--- src/rtl/cypher_pkg.sv ---
// Shared definitions for the cypher link (emitter and detector).
// Holds the FSM state encoding, the digit width, default sizing and the
// filler masking helper used by the noise build of the emitter.
package cypher_pkg;

   typedef enum logic [1:0] {
      IDLE = 2'd0,
      FILL = 2'd1,
      SEND = 2'd2,
      DONE = 2'd3
   } cypher_state_e;

   localparam int DIGIT_W        = 4;
   localparam int DEFAULT_DIGITS = 4;
   localparam int DEFAULT_SUM_W  = 8;

   // A filler digit equal to the first cypher digit is inverted so the
   // detector can never begin a match inside the filler run.
   function automatic logic [DIGIT_W-1:0] maskFiller(
      input logic [DIGIT_W-1:0] filler,
      input logic [DIGIT_W-1:0] firstDigit
   );
      return (filler == firstDigit) ? ~filler : filler;
   endfunction

endpackage

--- src/rtl/cypher_lfsr4.sv ---
// 4-bit Fibonacci LFSR, polynomial x^4+x^3+1, maximal length (period 15).
// Seeds to 4'b0001 on reset and advances only when step_i is high.
// next_o exposes the value the register will take on the next step.
module cypher_lfsr4 (
   input  logic       clock,
   input  logic       reset,
   input  logic       step_i,
   output logic [3:0] value_o,
   output logic [3:0] next_o
);

   logic [3:0] lfsr_q;

   assign next_o  = {lfsr_q[2:0], lfsr_q[3] ^ lfsr_q[2]};
   assign value_o = lfsr_q;

   // Hold the seed under reset, otherwise shift once per requested step.
   always_ff @(posedge clock) begin
      if (reset) begin
         lfsr_q <= 4'b0001;
      end else if (step_i) begin
         lfsr_q <= next_o;
      end
   end

endmodule

--- src/rtl/cypher_emitter.sv ---
// Transmit side of the cypher link: serialises a loaded cypher into a
// least-significant-nibble-first digit stream with a valid/ready handshake,
// keeping a running digit sum that mirrors the detector.
// Optional feature: define CYPHER_EMITTER_NOISE_EN to add the FILL state,
// which sends gap_len LFSR filler digits ahead of the cypher.
module cypher_emitter
   import cypher_pkg::*;
#(
   parameter int DIGITS = DEFAULT_DIGITS,
   parameter int SUM_W  = DEFAULT_SUM_W,
   parameter int GAP_W  = 3
) (
   input  logic                  clock,
   input  logic                  reset,
   input  logic [4*DIGITS-1:0]   cypher_in,
   input  logic                  load,
   input  logic                  start,
   input  logic [GAP_W-1:0]      gap_len,
   input  logic                  num_ready,
   output logic [DIGIT_W-1:0]    num,
   output logic                  num_valid,
   output logic [SUM_W-1:0]      sum,
   output logic                  busy,
   output logic                  done
);

   localparam int CYPHER_W = DIGIT_W * DIGITS;
   localparam int IDX_W    = (DIGITS > 1) ? $clog2(DIGITS) : 1;
   localparam int CNT_W    = (IDX_W > GAP_W) ? IDX_W : GAP_W;

   cypher_state_e         state_q;
   logic [CYPHER_W-1:0]   cypher_q;
   logic [CNT_W-1:0]      cnt_q;
   logic [DIGIT_W-1:0]    num_q;
   logic                  numValid_q;
   logic [SUM_W-1:0]      sum_q;
   logic                  busy_q;
   logic                  done_q;

   logic                  accept;
   logic                  lastDigit;
   logic [CYPHER_W-1:0]   cypherEff;
   logic [DIGIT_W-1:0]    nextDigit_d;
   logic [SUM_W-1:0]      sum_d;

   assign accept    = numValid_q & num_ready;
   assign lastDigit = (cnt_q == CNT_W'(DIGITS - 1));
   assign cypherEff = load ? cypher_in : cypher_q;
   assign sum_d     = sum_q + SUM_W'(num_q);

`ifdef CYPHER_EMITTER_NOISE_EN
   logic [GAP_W-1:0]   gap_q;
   logic [DIGIT_W-1:0] lfsrValue;
   logic [DIGIT_W-1:0] lfsrNext;
   logic               lfsrStep;
   logic               lastFiller;

   assign lfsrStep   = (state_q == FILL) & accept;
   assign lastFiller = (cnt_q == (CNT_W'(gap_q) - CNT_W'(1)));

   cypher_lfsr4 u_lfsr (
      .clock   (clock),
      .reset   (reset),
      .step_i  (lfsrStep),
      .value_o (lfsrValue),
      .next_o  (lfsrNext)
   );
`else
   logic unusedGap;
   assign unusedGap = ^gap_len;
`endif

   // Pick the cypher digit that follows the one currently on the bus.
   always_comb begin
      nextDigit_d = DIGIT_W'(cypher_q >> (DIGIT_W * (int'(cnt_q) + 1)));
   end

   // Main FSM: capture, handshake-driven digit stepping, sum and done pulse.
   always_ff @(posedge clock) begin
      if (reset) begin
         state_q    <= IDLE;
         cypher_q   <= '0;
         cnt_q      <= '0;
         num_q      <= '0;
         numValid_q <= 1'b0;
         sum_q      <= '0;
         busy_q     <= 1'b0;
         done_q     <= 1'b0;
`ifdef CYPHER_EMITTER_NOISE_EN
         gap_q      <= '0;
`endif
      end else begin
         done_q <= 1'b0;
         case (state_q)
            IDLE: begin
               if (load) begin
                  cypher_q <= cypher_in;
               end
               if (start) begin
                  sum_q      <= '0;
                  cnt_q      <= '0;
                  numValid_q <= 1'b1;
                  busy_q     <= 1'b1;
`ifdef CYPHER_EMITTER_NOISE_EN
                  gap_q <= gap_len;
                  if (gap_len != '0) begin
                     state_q <= FILL;
                     num_q   <= maskFiller(lfsrValue, cypherEff[DIGIT_W-1:0]);
                  end else begin
                     state_q <= SEND;
                     num_q   <= cypherEff[DIGIT_W-1:0];
                  end
`else
                  state_q <= SEND;
                  num_q   <= cypherEff[DIGIT_W-1:0];
`endif
               end
            end
`ifdef CYPHER_EMITTER_NOISE_EN
            FILL: begin
               if (accept) begin
                  sum_q <= sum_d;
                  if (lastFiller) begin
                     state_q <= SEND;
                     cnt_q   <= '0;
                     num_q   <= cypher_q[DIGIT_W-1:0];
                  end else begin
                     cnt_q <= cnt_q + CNT_W'(1);
                     num_q <= maskFiller(lfsrNext, cypher_q[DIGIT_W-1:0]);
                  end
               end
            end
`endif
            SEND: begin
               if (accept) begin
                  sum_q <= sum_d;
                  if (lastDigit) begin
                     state_q    <= DONE;
                     numValid_q <= 1'b0;
                     done_q     <= 1'b1;
                  end else begin
                     cnt_q <= cnt_q + CNT_W'(1);
                     num_q <= nextDigit_d;
                  end
               end
            end
            DONE: begin
               state_q <= IDLE;
               busy_q  <= 1'b0;
            end
            default: begin
               state_q    <= IDLE;
               numValid_q <= 1'b0;
               busy_q     <= 1'b0;
            end
         endcase
      end
   end

   assign num       = num_q;
   assign num_valid = numValid_q;
   assign sum       = sum_q;
   assign busy      = busy_q;
   assign done      = done_q;

endmodule
--- config.mk ---
export PLATFORM = asap7
export DESIGN_NAME = cypher_emitter
export DESIGN_NICKNAME = d
export VERILOG_FILES = /design/src/rtl/cypher_pkg.sv /design/src/rtl/cypher_lfsr4.sv /design/src/rtl/cypher_emitter.sv
export SDC_FILE = /design/constraint.sdc
export NUM_CORES = 1
export LEC_CHECK = 0
export BUFFER_PORTS_ARGS = -buffer_cell BUFx2_ASAP7_75t_R
export CORE_MARGIN = 1
export CORE_UTILIZATION = 49
export CORNER = TC
export DETAILED_ROUTE_END_ITERATION = 8
export GPL_ROUTABILITY_DRIVEN = 0
export PLACE_DENSITY = 0.73
export SLEW_MARGIN = 10
export SYNTH_ARGS = -nofsm -noshare
export SYNTH_HDL_FRONTEND = slang
export SYNTH_SLANG_ARGS = --single-unit
export TNS_END_PERCENT = 20
--- constraint.sdc ---
# times in ps, capacitances in fF
create_clock -name clock -period 750 [get_ports clock]
set_input_delay 112.5 -clock clock [delete_from_list [all_inputs] [get_ports clock]]
set_output_delay 112.5 -clock clock [all_outputs]
set_load 0.5 [all_outputs]
==> metrics.yaml, run 1 <==
post-route-drc-count: 0
wire_per_inst_um: 1.635
finish.net_count: 257
outcome: "finished, final reports clean"
reg2reg_setup_slack_ps: 412
cts_buffer_depth: 2
syn_nets: 224
fin_setup_tns_ps: 0
synth_top_flop_cell: "DFFHQNx1_ASAP7_75t_R"
yosys-top-cells-area: "DFFHQNx1_ASAP7_75t_R, OA211x2_ASAP7_75t_R, NAND2x1_ASAP7_75t_R"
drt.antenna.violating_nets: 0
ys_ff_latch: 36
wl_m2_um: 203
number_of_global_route_vias_before_repair: 1742
cts_buffers: 5
sequential_cell_area_sq_um: 10.50
clkSlewWorstSetupHoldPaths_ps: 32
grt_first_pass_wirelength_um: 759
critical-path-max-stage-delay_ps: 122
dpl_cell_area_sq_um: 29.60
num_io_pins: 39
yosys.area.top_type_share: 0.3987
slowest_stage: "OR3x1_ASAP7_75t_R"
postCtsSetupBuffers: 0
die_h_um: 9.330
cts_hold_buffers: 0
htree_num_levels: 2
m3_wirelength_um: 210
final-max-slew-violation-count: 0
cts.root.buffer_cell: "BUFx2_ASAP7_75t_R"
design.die.area_sq_um: 87.05
synth.yosys.seq_area_share: 0.3987
timing.fmax_mhz: 2954
dr.pass1.iters: 4
postSynth.asyncResetShare: 0
timing.critical_path.max_delay_family: "simple AND/OR/NAND/NOR gates"
finish.instance_area_sq_um: 30.22
overflow: 0
final_layout_size_suffix_gt1_frac: 0.3648
report.final.hold_viol_count: 0
synth_warnings: 1
io_buffers: 35
cts.repair.resized: 0
count_of_clock_tree_sinks: 36
synth_cell_types: 33
floorplan.initialDensity: 0.5145
timing.max_cap.violations: 0
p_leak_nw: 24.44
worstMarginPinSlew_ps: 259.8
cts_tree: "done"
synthesis.instances: 199
worstPathMaxFanout: 32
cp.required_ps: 788
max-slew-margin-rel: 0.1882
drt_first_iter_violations: 38
design_power_total_mw: 0.1115
routed_wirelength_um: 466
m4RoutedLength_um: 33
critPathKind: "register to register"
die_x_um: 9.330
vias_per_cell: 6.691
syn-cell-area_sq_um: 26.33
cp-end-kind: "register"
finClkSkew_ps: 4.519
routed-via-count: 1907
area_of_the_multi_input_gates_sq_um: 13.87
grt_start_max_net_pins: 33
synth_top_cell_by_area: "DFFHQNx1_ASAP7_75t_R"
timing.final.setup_violations: 0
worst_vdd_drop_mv: 0.8209
num_antenna_cells: 0
unrepaired_setup_endpoints_after_global_routing: "false"
layout_min_cycle_time_ps: 338.5
core_area_sq_um: 51.18
clk_latency_ps: 52
critical_path_arrival_ps: 377
pwr_density_cell_nw_per_um2: 3688
min_period_over_period: 0.4513
n_fill_cell: 295
crit_path_start_kind: "register"
synth.avg_cell_area_sq_um: 0.1323
kind_of_path_behind_the_tightest_hold_check: "register to register"
groute.usage.overall: 0.06623
crit_chain: "INVx2 -> OR3x1 -> NAND2x1 -> OA211x2"
critPathBufInv: 1
fp_rows: 26
dp_hpwl_um: 343.9
area.growth.synth_to_final_pct: 14.79
## where the power goes
group	internal, mW	switching, mW
sequential	0.0601	0.00315
clock	0.0118	0.0184
combinational	0.00938	0.00863
## cell usage in the layout, fill, tap and decap left out, types with 4 or more instances in the layout
cell type | Yosys | routed
INVx1_ASAP7_75t_R | 24 | 24
AND3x1_ASAP7_75t_R | 5 | 5
NAND2x1_ASAP7_75t_R | 29 | 29
BUFx2_ASAP7_75t_R | 7 | 42
AO21x1_ASAP7_75t_R | 7 | 7
OA211x2_ASAP7_75t_R | 22 | 22
AOI21x1_ASAP7_75t_R | 5 | 5
AND4x1_ASAP7_75t_R | 4 | 4
AND2x2_ASAP7_75t_R | 4 | 4
NOR2x1_ASAP7_75t_R | 10 | 10
AO32x1_ASAP7_75t_R | 6 | 6
AO221x1_ASAP7_75t_R | 5 | 5
DFFHQNx1_ASAP7_75t_R | 36 | 36
OR3x1_ASAP7_75t_R | 7 | 7
## flip-flops by register name (all words and copies together) (netlist names)
signal	cells
busy	1
cnt_q	3
num_valid	1
done	1
num	4
cypher_q	16
state_q	2
sum	8
## layout make-up
cell class,count,area share
flip-flops and latches,36,0.3473
repair buffers,35,0.08442
well taps,52,0.05017
multi-input cells,128,0.4588
inverters,26,0.03859
clock buffers,8,0.02074
## cells in the mapped netlist (5+ instances only)
master and n:
AO32x1_ASAP7_75t_R 6, AO221x1_ASAP7_75t_R 5, AOI21x1_ASAP7_75t_R 5, INVx1_ASAP7_75t_R 24, AO21x1_ASAP7_75t_R 7, NOR2x1_ASAP7_75t_R 10, BUFx2_ASAP7_75t_R 7, NAND2x1_ASAP7_75t_R 29
AND3x1_ASAP7_75t_R 5, OR3x1_ASAP7_75t_R 7, DFFHQNx1_ASAP7_75t_R 36, OA211x2_ASAP7_75t_R 22
## through the flow
stage                     utilization  worst slack, ps  hold slack, ps  cells
final                          0.5906            411.5           58.42    285
after global routing           0.5906            396.8           64.61    285
after CTS                      0.5906            415.3           59.10    285
after detailed placement       0.5783            386.6           59.72    277
after global placement         0.5783            385.8           59.54    277
after floorplan                     -            452.6           56.88    199
## cell families (layout without fill, tap and decap cells)
| kind of cell | after synthesis | after routing | share of synthesized area |
|---|---|---|---|
| fa+ha+maj | 3 | 3 | 0.01772 |
| flops | 36 | 36 | 0.3987 |
| buf+inv | 35 | 69 | 0.07475 |
| simple gates | 68 | 68 | 0.2392 |
| xor+xnor | 3 | 3 | 0.01883 |
| compound gates | 54 | 54 | 0.2508 |
## path summary, 6_finish.rpt
path / from / end / depth (start not counted)
worst max-delay path: state_q[1] / cypher_q[13] / 4
worst min-delay path: busy / busy / 1
worst max register to register: state_q[1] / cypher_q[13] / 4
worst min register to register: busy / busy / 1
## metal layers
layer	GRT usage	vias to the layer above	share of wire
M2	0.1573	1024	0.44
M1	-	757	-
M6	0	0	0
M7	0	-	0
M5	0.02007	0	0.041
M3	0.1194	98	0.45
M4	0.02766	28	0.071
(Power assumes the default switching activity.)
==> run 2, diff against run 1 <==
Clock period 750 ps to 340 ps, I/O delays scaled along.
==> metrics.yaml, run 2 (synthesis gave the netlist of run 1 again) <==
outcome: "finished, final reports clean"
final-max-slew-violation-count: 0  # unchanged
design.die.area_sq_um: 87.05  # unchanged
worstReg2RegEnd: "sum[6]"
io_buffers: 35  # unchanged
crit_chain: "INVx1 -> FAx1 -> MAJx2 -> MAJx2 -> OR4x1 -> OAI21x1 -> AND3x1"
reg2reg_setup_slack_ps: 34  # -377 ps
pwr_density_cell_nw_per_um2: 8077  # +120%
cts.repair.resized: 0  # unchanged
routed_wirelength_um: 458  # -1.7%
clk_latency_ps: 53  # about the same
overflow: 0  # unchanged
cts_tree: "done"
pre_cts_slack_ps: 36.38  # -350.2 ps
cp.required_ps: 380  # -408 ps
routed-via-count: 1878  # -1.5%
r2r_start: "sum[1]"
final_worst_slack_ps: 34.39  # -377.1 ps
core_area_sq_um: 51.18  # unchanged
finClkSkew_ps: 5.160  # +0.6412 ps
die_h_um: 9.330  # unchanged
path_common_cell: "MAJx2_ASAP7_75t_R"
timing.final.setup_violations: 0  # unchanged
number_of_global_route_vias_before_repair: 1793  # +2.9%
area_of_the_multi_input_gates_sq_um: 13.87  # unchanged
die_x_um: 9.330  # unchanged
groute.usage.overall: 0.06739  # +0.001166
vias_per_cell: 6.544  # -2.2%
timing.fmax_mhz: 3272  # +11%
n_fill_cell: 320  # +8.5%
grt_start_max_net_pins: 33  # unchanged
kind_of_path_behind_the_tightest_hold_check: "input pin to register"
htree_num_levels: 2  # unchanged
clkSlewWorstSetupHoldPaths_ps: 34  # +2 ps
max_reg_flops: 16  # unchanged
cts.root.buffer_cell: "BUFx2_ASAP7_75t_R"
fin_setup_tns_ps: 0  # unchanged
dr.pass1.iters: 5  # +1
num_antenna_cells: 0  # unchanged
hold_start: "num_ready"
layout_min_cycle_time_ps: 305.6  # -32.87 ps
largest_register: "cypher_q"
critPathKind: "register to register"
num_io_pins: 39  # unchanged
cts_buffers: 5  # unchanged
drt_first_iter_violations: 54  # +42%
finish.net_count: 259  # +0.78%
floorplan.initialDensity: 0.5145  # unchanged
sequential_cell_area_sq_um: 10.50  # unchanged
p_leak_nw: 24.70  # +1.1%
timing.max_cap.violations: 0  # unchanged
hold_depth: 2  # +1
worst_vdd_drop_mv: 1.510  # +84%
crit_path_start_kind: "register"
area.growth.synth_to_final_pct: 15.45
fp_rows: 26  # unchanged
min_period_over_period: 0.8988  # +0.4475
postCtsSetupBuffers: 0  # unchanged
count_of_clock_tree_sinks: 36  # unchanged
r2r.worst_path.cells: 7  # +3
final_common_cell: "BUFx2_ASAP7_75t_R"
cts_buffer_depth: 2  # unchanged
report.final.hold_viol_count: 0  # unchanged
layout_common_cells: "BUFx2_ASAP7_75t_R, DFFHQNx1_ASAP7_75t_R, NAND2x1_ASAP7_75t_R"
unrepaired_setup_endpoints_after_global_routing: "false"
max-slew-margin-rel: 0.5161  # +0.3279
critical-path-max-stage-delay_ps: 69  # -53 ps
post-route-drc-count: 0  # unchanged
final_layout_size_suffix_gt1_frac: 0.3702  # +0.005406
cp-end-kind: "register"
dp_hpwl_um: 343.2  # -0.20%
grt_first_pass_wirelength_um: 767  # +1.1%
drt.antenna.violating_nets: 0  # unchanged
slowest_stage: "DFFHQNx1_ASAP7_75t_R"
timing.hold.worst_endpoint: "num_valid"
worstMarginPinSlew_ps: 154.9  # -104.9 ps
wire_per_inst_um: 1.596  # -2.4%
critical_path_arrival_ps: 345  # -31 ps
worstPathMaxFanout: 4  # -88%
cts_hold_buffers: 0  # unchanged
==> run 2: changes by cell type in the layout (fill, tap and decap cells not counted), sizes merged <==
| cell | previous run | this run |
|---|---|---|
| BUF | 43 | 45 |
==> run 2: worst max-delay path by stage <==
stage                        end  cells after the start    from
final                     sum[6]                      7  sum[1]
after global routing      sum[6]                      7  sum[1]
after CTS                 sum[6]                      7  sum[1]
after detailed placement  sum[6]                      7  sum[1]
after global placement    sum[6]                      7  sum[1]
after floorplan           sum[6]                      7  num[0]
==> run 2: area by class of cell <==
| cell class | count | share of cell area |
|---|---|---|
| tap | 52 | 0.04988 |
| multi-input combinational | 128 | 0.4561 |
| timing repair buffer | 37 | 0.08969 |
| inverter | 26 | 0.03837 |
| sequential | 36 | 0.3453 |
| clock buffer | 8 | 0.02062 |
==> run 2: report_power, final <==
group / switching [mW] / leakage, nW / internal (mW)
combinational: 0.0194 / 16.0 / 0.0208
sequential: 0.00664 / 8.06 / 0.133
clock: 0.0401 / 0.614 / 0.0260
==> run 2: per-layer routing <==
metal | up-vias | share of wire | wire length, um | GRT usage
M4 | 27 | 0.074 | 34 | 0.02438
M1 | 760 | - | - | -
M6 | 0 | 0 | 0 | 0
M3 | 88 | 0.45 | 206 | 0.1260
M2 | 1003 | 0.43 | 195 | 0.1536
M7 | - | 0 | 0 | 0
M5 | 0 | 0.046 | 21 | 0.02594
==> run 2: per-stage QoR <==
step | cell area [sq um] | power, mW | utilization | cells | hold slack [ps]
after floorplan | 26.33 | 0.1756 | - | 199 | 47.52
after global placement | 29.77 | 0.1846 | 0.5818 | 279 | 59.61
after detailed placement | 29.77 | 0.1847 | 0.5818 | 279 | 60.85
after CTS | 30.40 | 0.2468 | 0.5940 | 287 | 5.170
after global routing | 30.40 | 0.2526 | 0.5940 | 287 | 4.639
final | 30.40 | 0.2455 | 0.5940 | 287 | 5.716
==> run 2: worst max-delay path, delay by kind of cell, from the launching register on <==
kind                     cells  cell delay [ps]
AND/OR/NAND/NOR              2               79
buffers and inverters        1               26
AO/OA/AOI/OAI                1               16
adder cells (fa/ha/maj)      3              101
flip-flops                   1               69
==> run 3, diff against run 2 <==
Settings changed: CORE_UTILIZATION 49 to 40, GPL_ROUTABILITY_DRIVEN 0 to not set, PLACE_DENSITY 0.73 to not set.
==> metrics.yaml, run 3 (synthesis gave the netlist of run 1 again) <==
kind_of_path_behind_the_tightest_hold_check: "input pin to register"
r2r_start: "sum[1]"
floorplan.initialDensity: 0.4180  # -0.09657
design.die.area_sq_um: 102.3  # +17%
cts.root.buffer_cell: "BUFx2_ASAP7_75t_R"
critPathKind: "register to register"
vias_per_cell: 6.413  # -2.0%
timing.critical_path.max_delay_family: "adder cells"
path_common_cell: "MAJx2_ASAP7_75t_R"
dpl_cells: 285  # +2.2%
design_power_total_mw: 0.2656  # +8.2%
critPathBufInv: 1  # unchanged
timing.final.setup_violations: 0  # unchanged
unrepaired_setup_endpoints_after_global_routing: "false"
dr.pass1.iters: 3  # -2
wire_per_inst_um: 1.584  # -0.76%
hold_depth: 2  # unchanged
crit_chain: "INVx1 -> FAx1 -> MAJx2 -> MAJx2 -> OR4x1 -> OAI21x1 -> AND3x1"
number_of_global_route_vias_before_repair: 1753  # -2.2%
critical-path-max-stage-delay_ps: 70  # about the same
largest_register: "cypher_q"
routed-via-count: 1879  # +0.053%
gpl.final_weighted_congestion: 0.5213
grt_first_pass_wirelength_um: 762  # -0.65%
cts_hold_buffers: 0  # unchanged
fp_rows: 29  # +12%
dpl_cell_area_sq_um: 29.95  # +0.59%
min_period_over_period: 0.8984  # about the same
r2r.worst_path.cells: 7  # unchanged
htree_num_levels: 2  # unchanged
die_x_um: 10.11  # +8.4%
critical_path_arrival_ps: 346  # about the same
clk_latency_ps: 53  # about the same
holdWs_ps: 7.577  # +1.860 ps
count_of_clock_tree_sinks: 36  # unchanged
stdcell_count: 293  # +2.1%
p_leak_nw: 25.18  # +1.9%
finClkSkew_ps: 4.961  # -0.1993 ps
drt.antenna.violating_nets: 0  # unchanged
fin_setup_tns_ps: 0  # unchanged
cp-end-kind: "register"
worstMarginPinSlew_ps: 164.5  # +9.614 ps
outcome: "finished, final reports clean"
overflow: 0  # unchanged
final_worst_slack_ps: 34.54  # +0.1480 ps
cts_buffer_depth: 2  # unchanged
finish.net_count: 259  # unchanged
worstReg2RegEnd: "sum[6]"
area.growth.synth_to_final_pct: 17.11
timing.fmax_mhz: 3274  # about the same
die_h_um: 10.11  # +8.4%
io_buffers: 35  # unchanged
pre_cts_slack_ps: 34.81  # -1.574 ps
groute.usage.overall: 0.06028  # -0.007110
slowest_stage: "DFFHQNx1_ASAP7_75t_R"
finish.instance_area_sq_um: 30.84  # +1.4%
dp_hpwl_um: 343.9  # +0.20%
worstPathMaxFanout: 4  # unchanged
max-slew-margin-rel: 0.4860  # -0.03004
final_layout_size_suffix_gt1_frac: 0.3702  # unchanged
n_fill_cell: 348  # +8.8%
pwr_density_cell_nw_per_um2: 8614  # +6.7%
cts_buffers: 5  # unchanged
core_area_sq_um: 63.00  # +23%
cts_tree: "done"
post-route-util: 0.4895  # -0.1045
layout_min_cycle_time_ps: 305.5  # -0.1480 ps
layout_common_cells: "BUFx2_ASAP7_75t_R, DFFHQNx1_ASAP7_75t_R, NAND2x1_ASAP7_75t_R"
drt_first_iter_violations: 64  # +19%
max_reg_flops: 16  # unchanged
cts.repair.resized: 0  # unchanged
num_antenna_cells: 0  # unchanged
routed_wirelength_um: 464  # +1.3%
grt_start_max_net_pins: 33  # unchanged
timing.max_cap.violations: 0  # unchanged
final-max-slew-violation-count: 0  # unchanged
cp.required_ps: 380  # about the same
num_io_pins: 39  # unchanged
clkSlewWorstSetupHoldPaths_ps: 35  # about the same
final_common_cell: "BUFx2_ASAP7_75t_R"
timing.hold.worst_endpoint: "num_valid"
worst_vdd_drop_mv: 2.096  # +39%
hold_start: "num_ready"
crit_path_start_kind: "register"
post-route-drc-count: 0  # unchanged
report.final.hold_viol_count: 0  # unchanged
postCtsSetupBuffers: 0  # unchanged
reg2reg_setup_slack_ps: 35  # about the same
run 3: worst max-delay path by stage:
stage                      start     end  cells past startpoint
after CTS                 sum[1]  sum[6]                      7
after global routing      sum[1]  sum[6]                      7
after detailed placement  sum[1]  sum[6]                      7
after floorplan           num[0]  sum[6]                      7
after global placement    sum[1]  sum[6]                      7
final                     sum[1]  sum[6]                      7
run 3: report_power, final:
group / switching [mW] / total (mW) / internal [mW]
clock network: 0.0416 / 0.0863 / 0.0448
registers: 0.00653 / 0.139 / 0.133
logic: 0.0194 / 0.0402 / 0.0208
total: 0.0675 / 0.266 / 0.198
run 3: metal layers:
metal	track usage	wire length, um	up-vias
M7	0	0	-
M6	0	0	0
M5	0.02620	22	0
M4	0.03001	41	25
M3	0.1005	192	95
M2	0.1417	208	998
M1	-	-	761
run 3: final cells by class:
class                           count  area [sq um]  share of cell area
Timing Repair Buffer               37         2.726             0.08842
Tap cell                           58         1.691             0.05485
Inverter                           26         1.166             0.03783
Sequential cell                    36         10.50              0.3404
Multi-Input combinational cell    128         13.87              0.4496
Clock buffer                        8        0.8894             0.02884
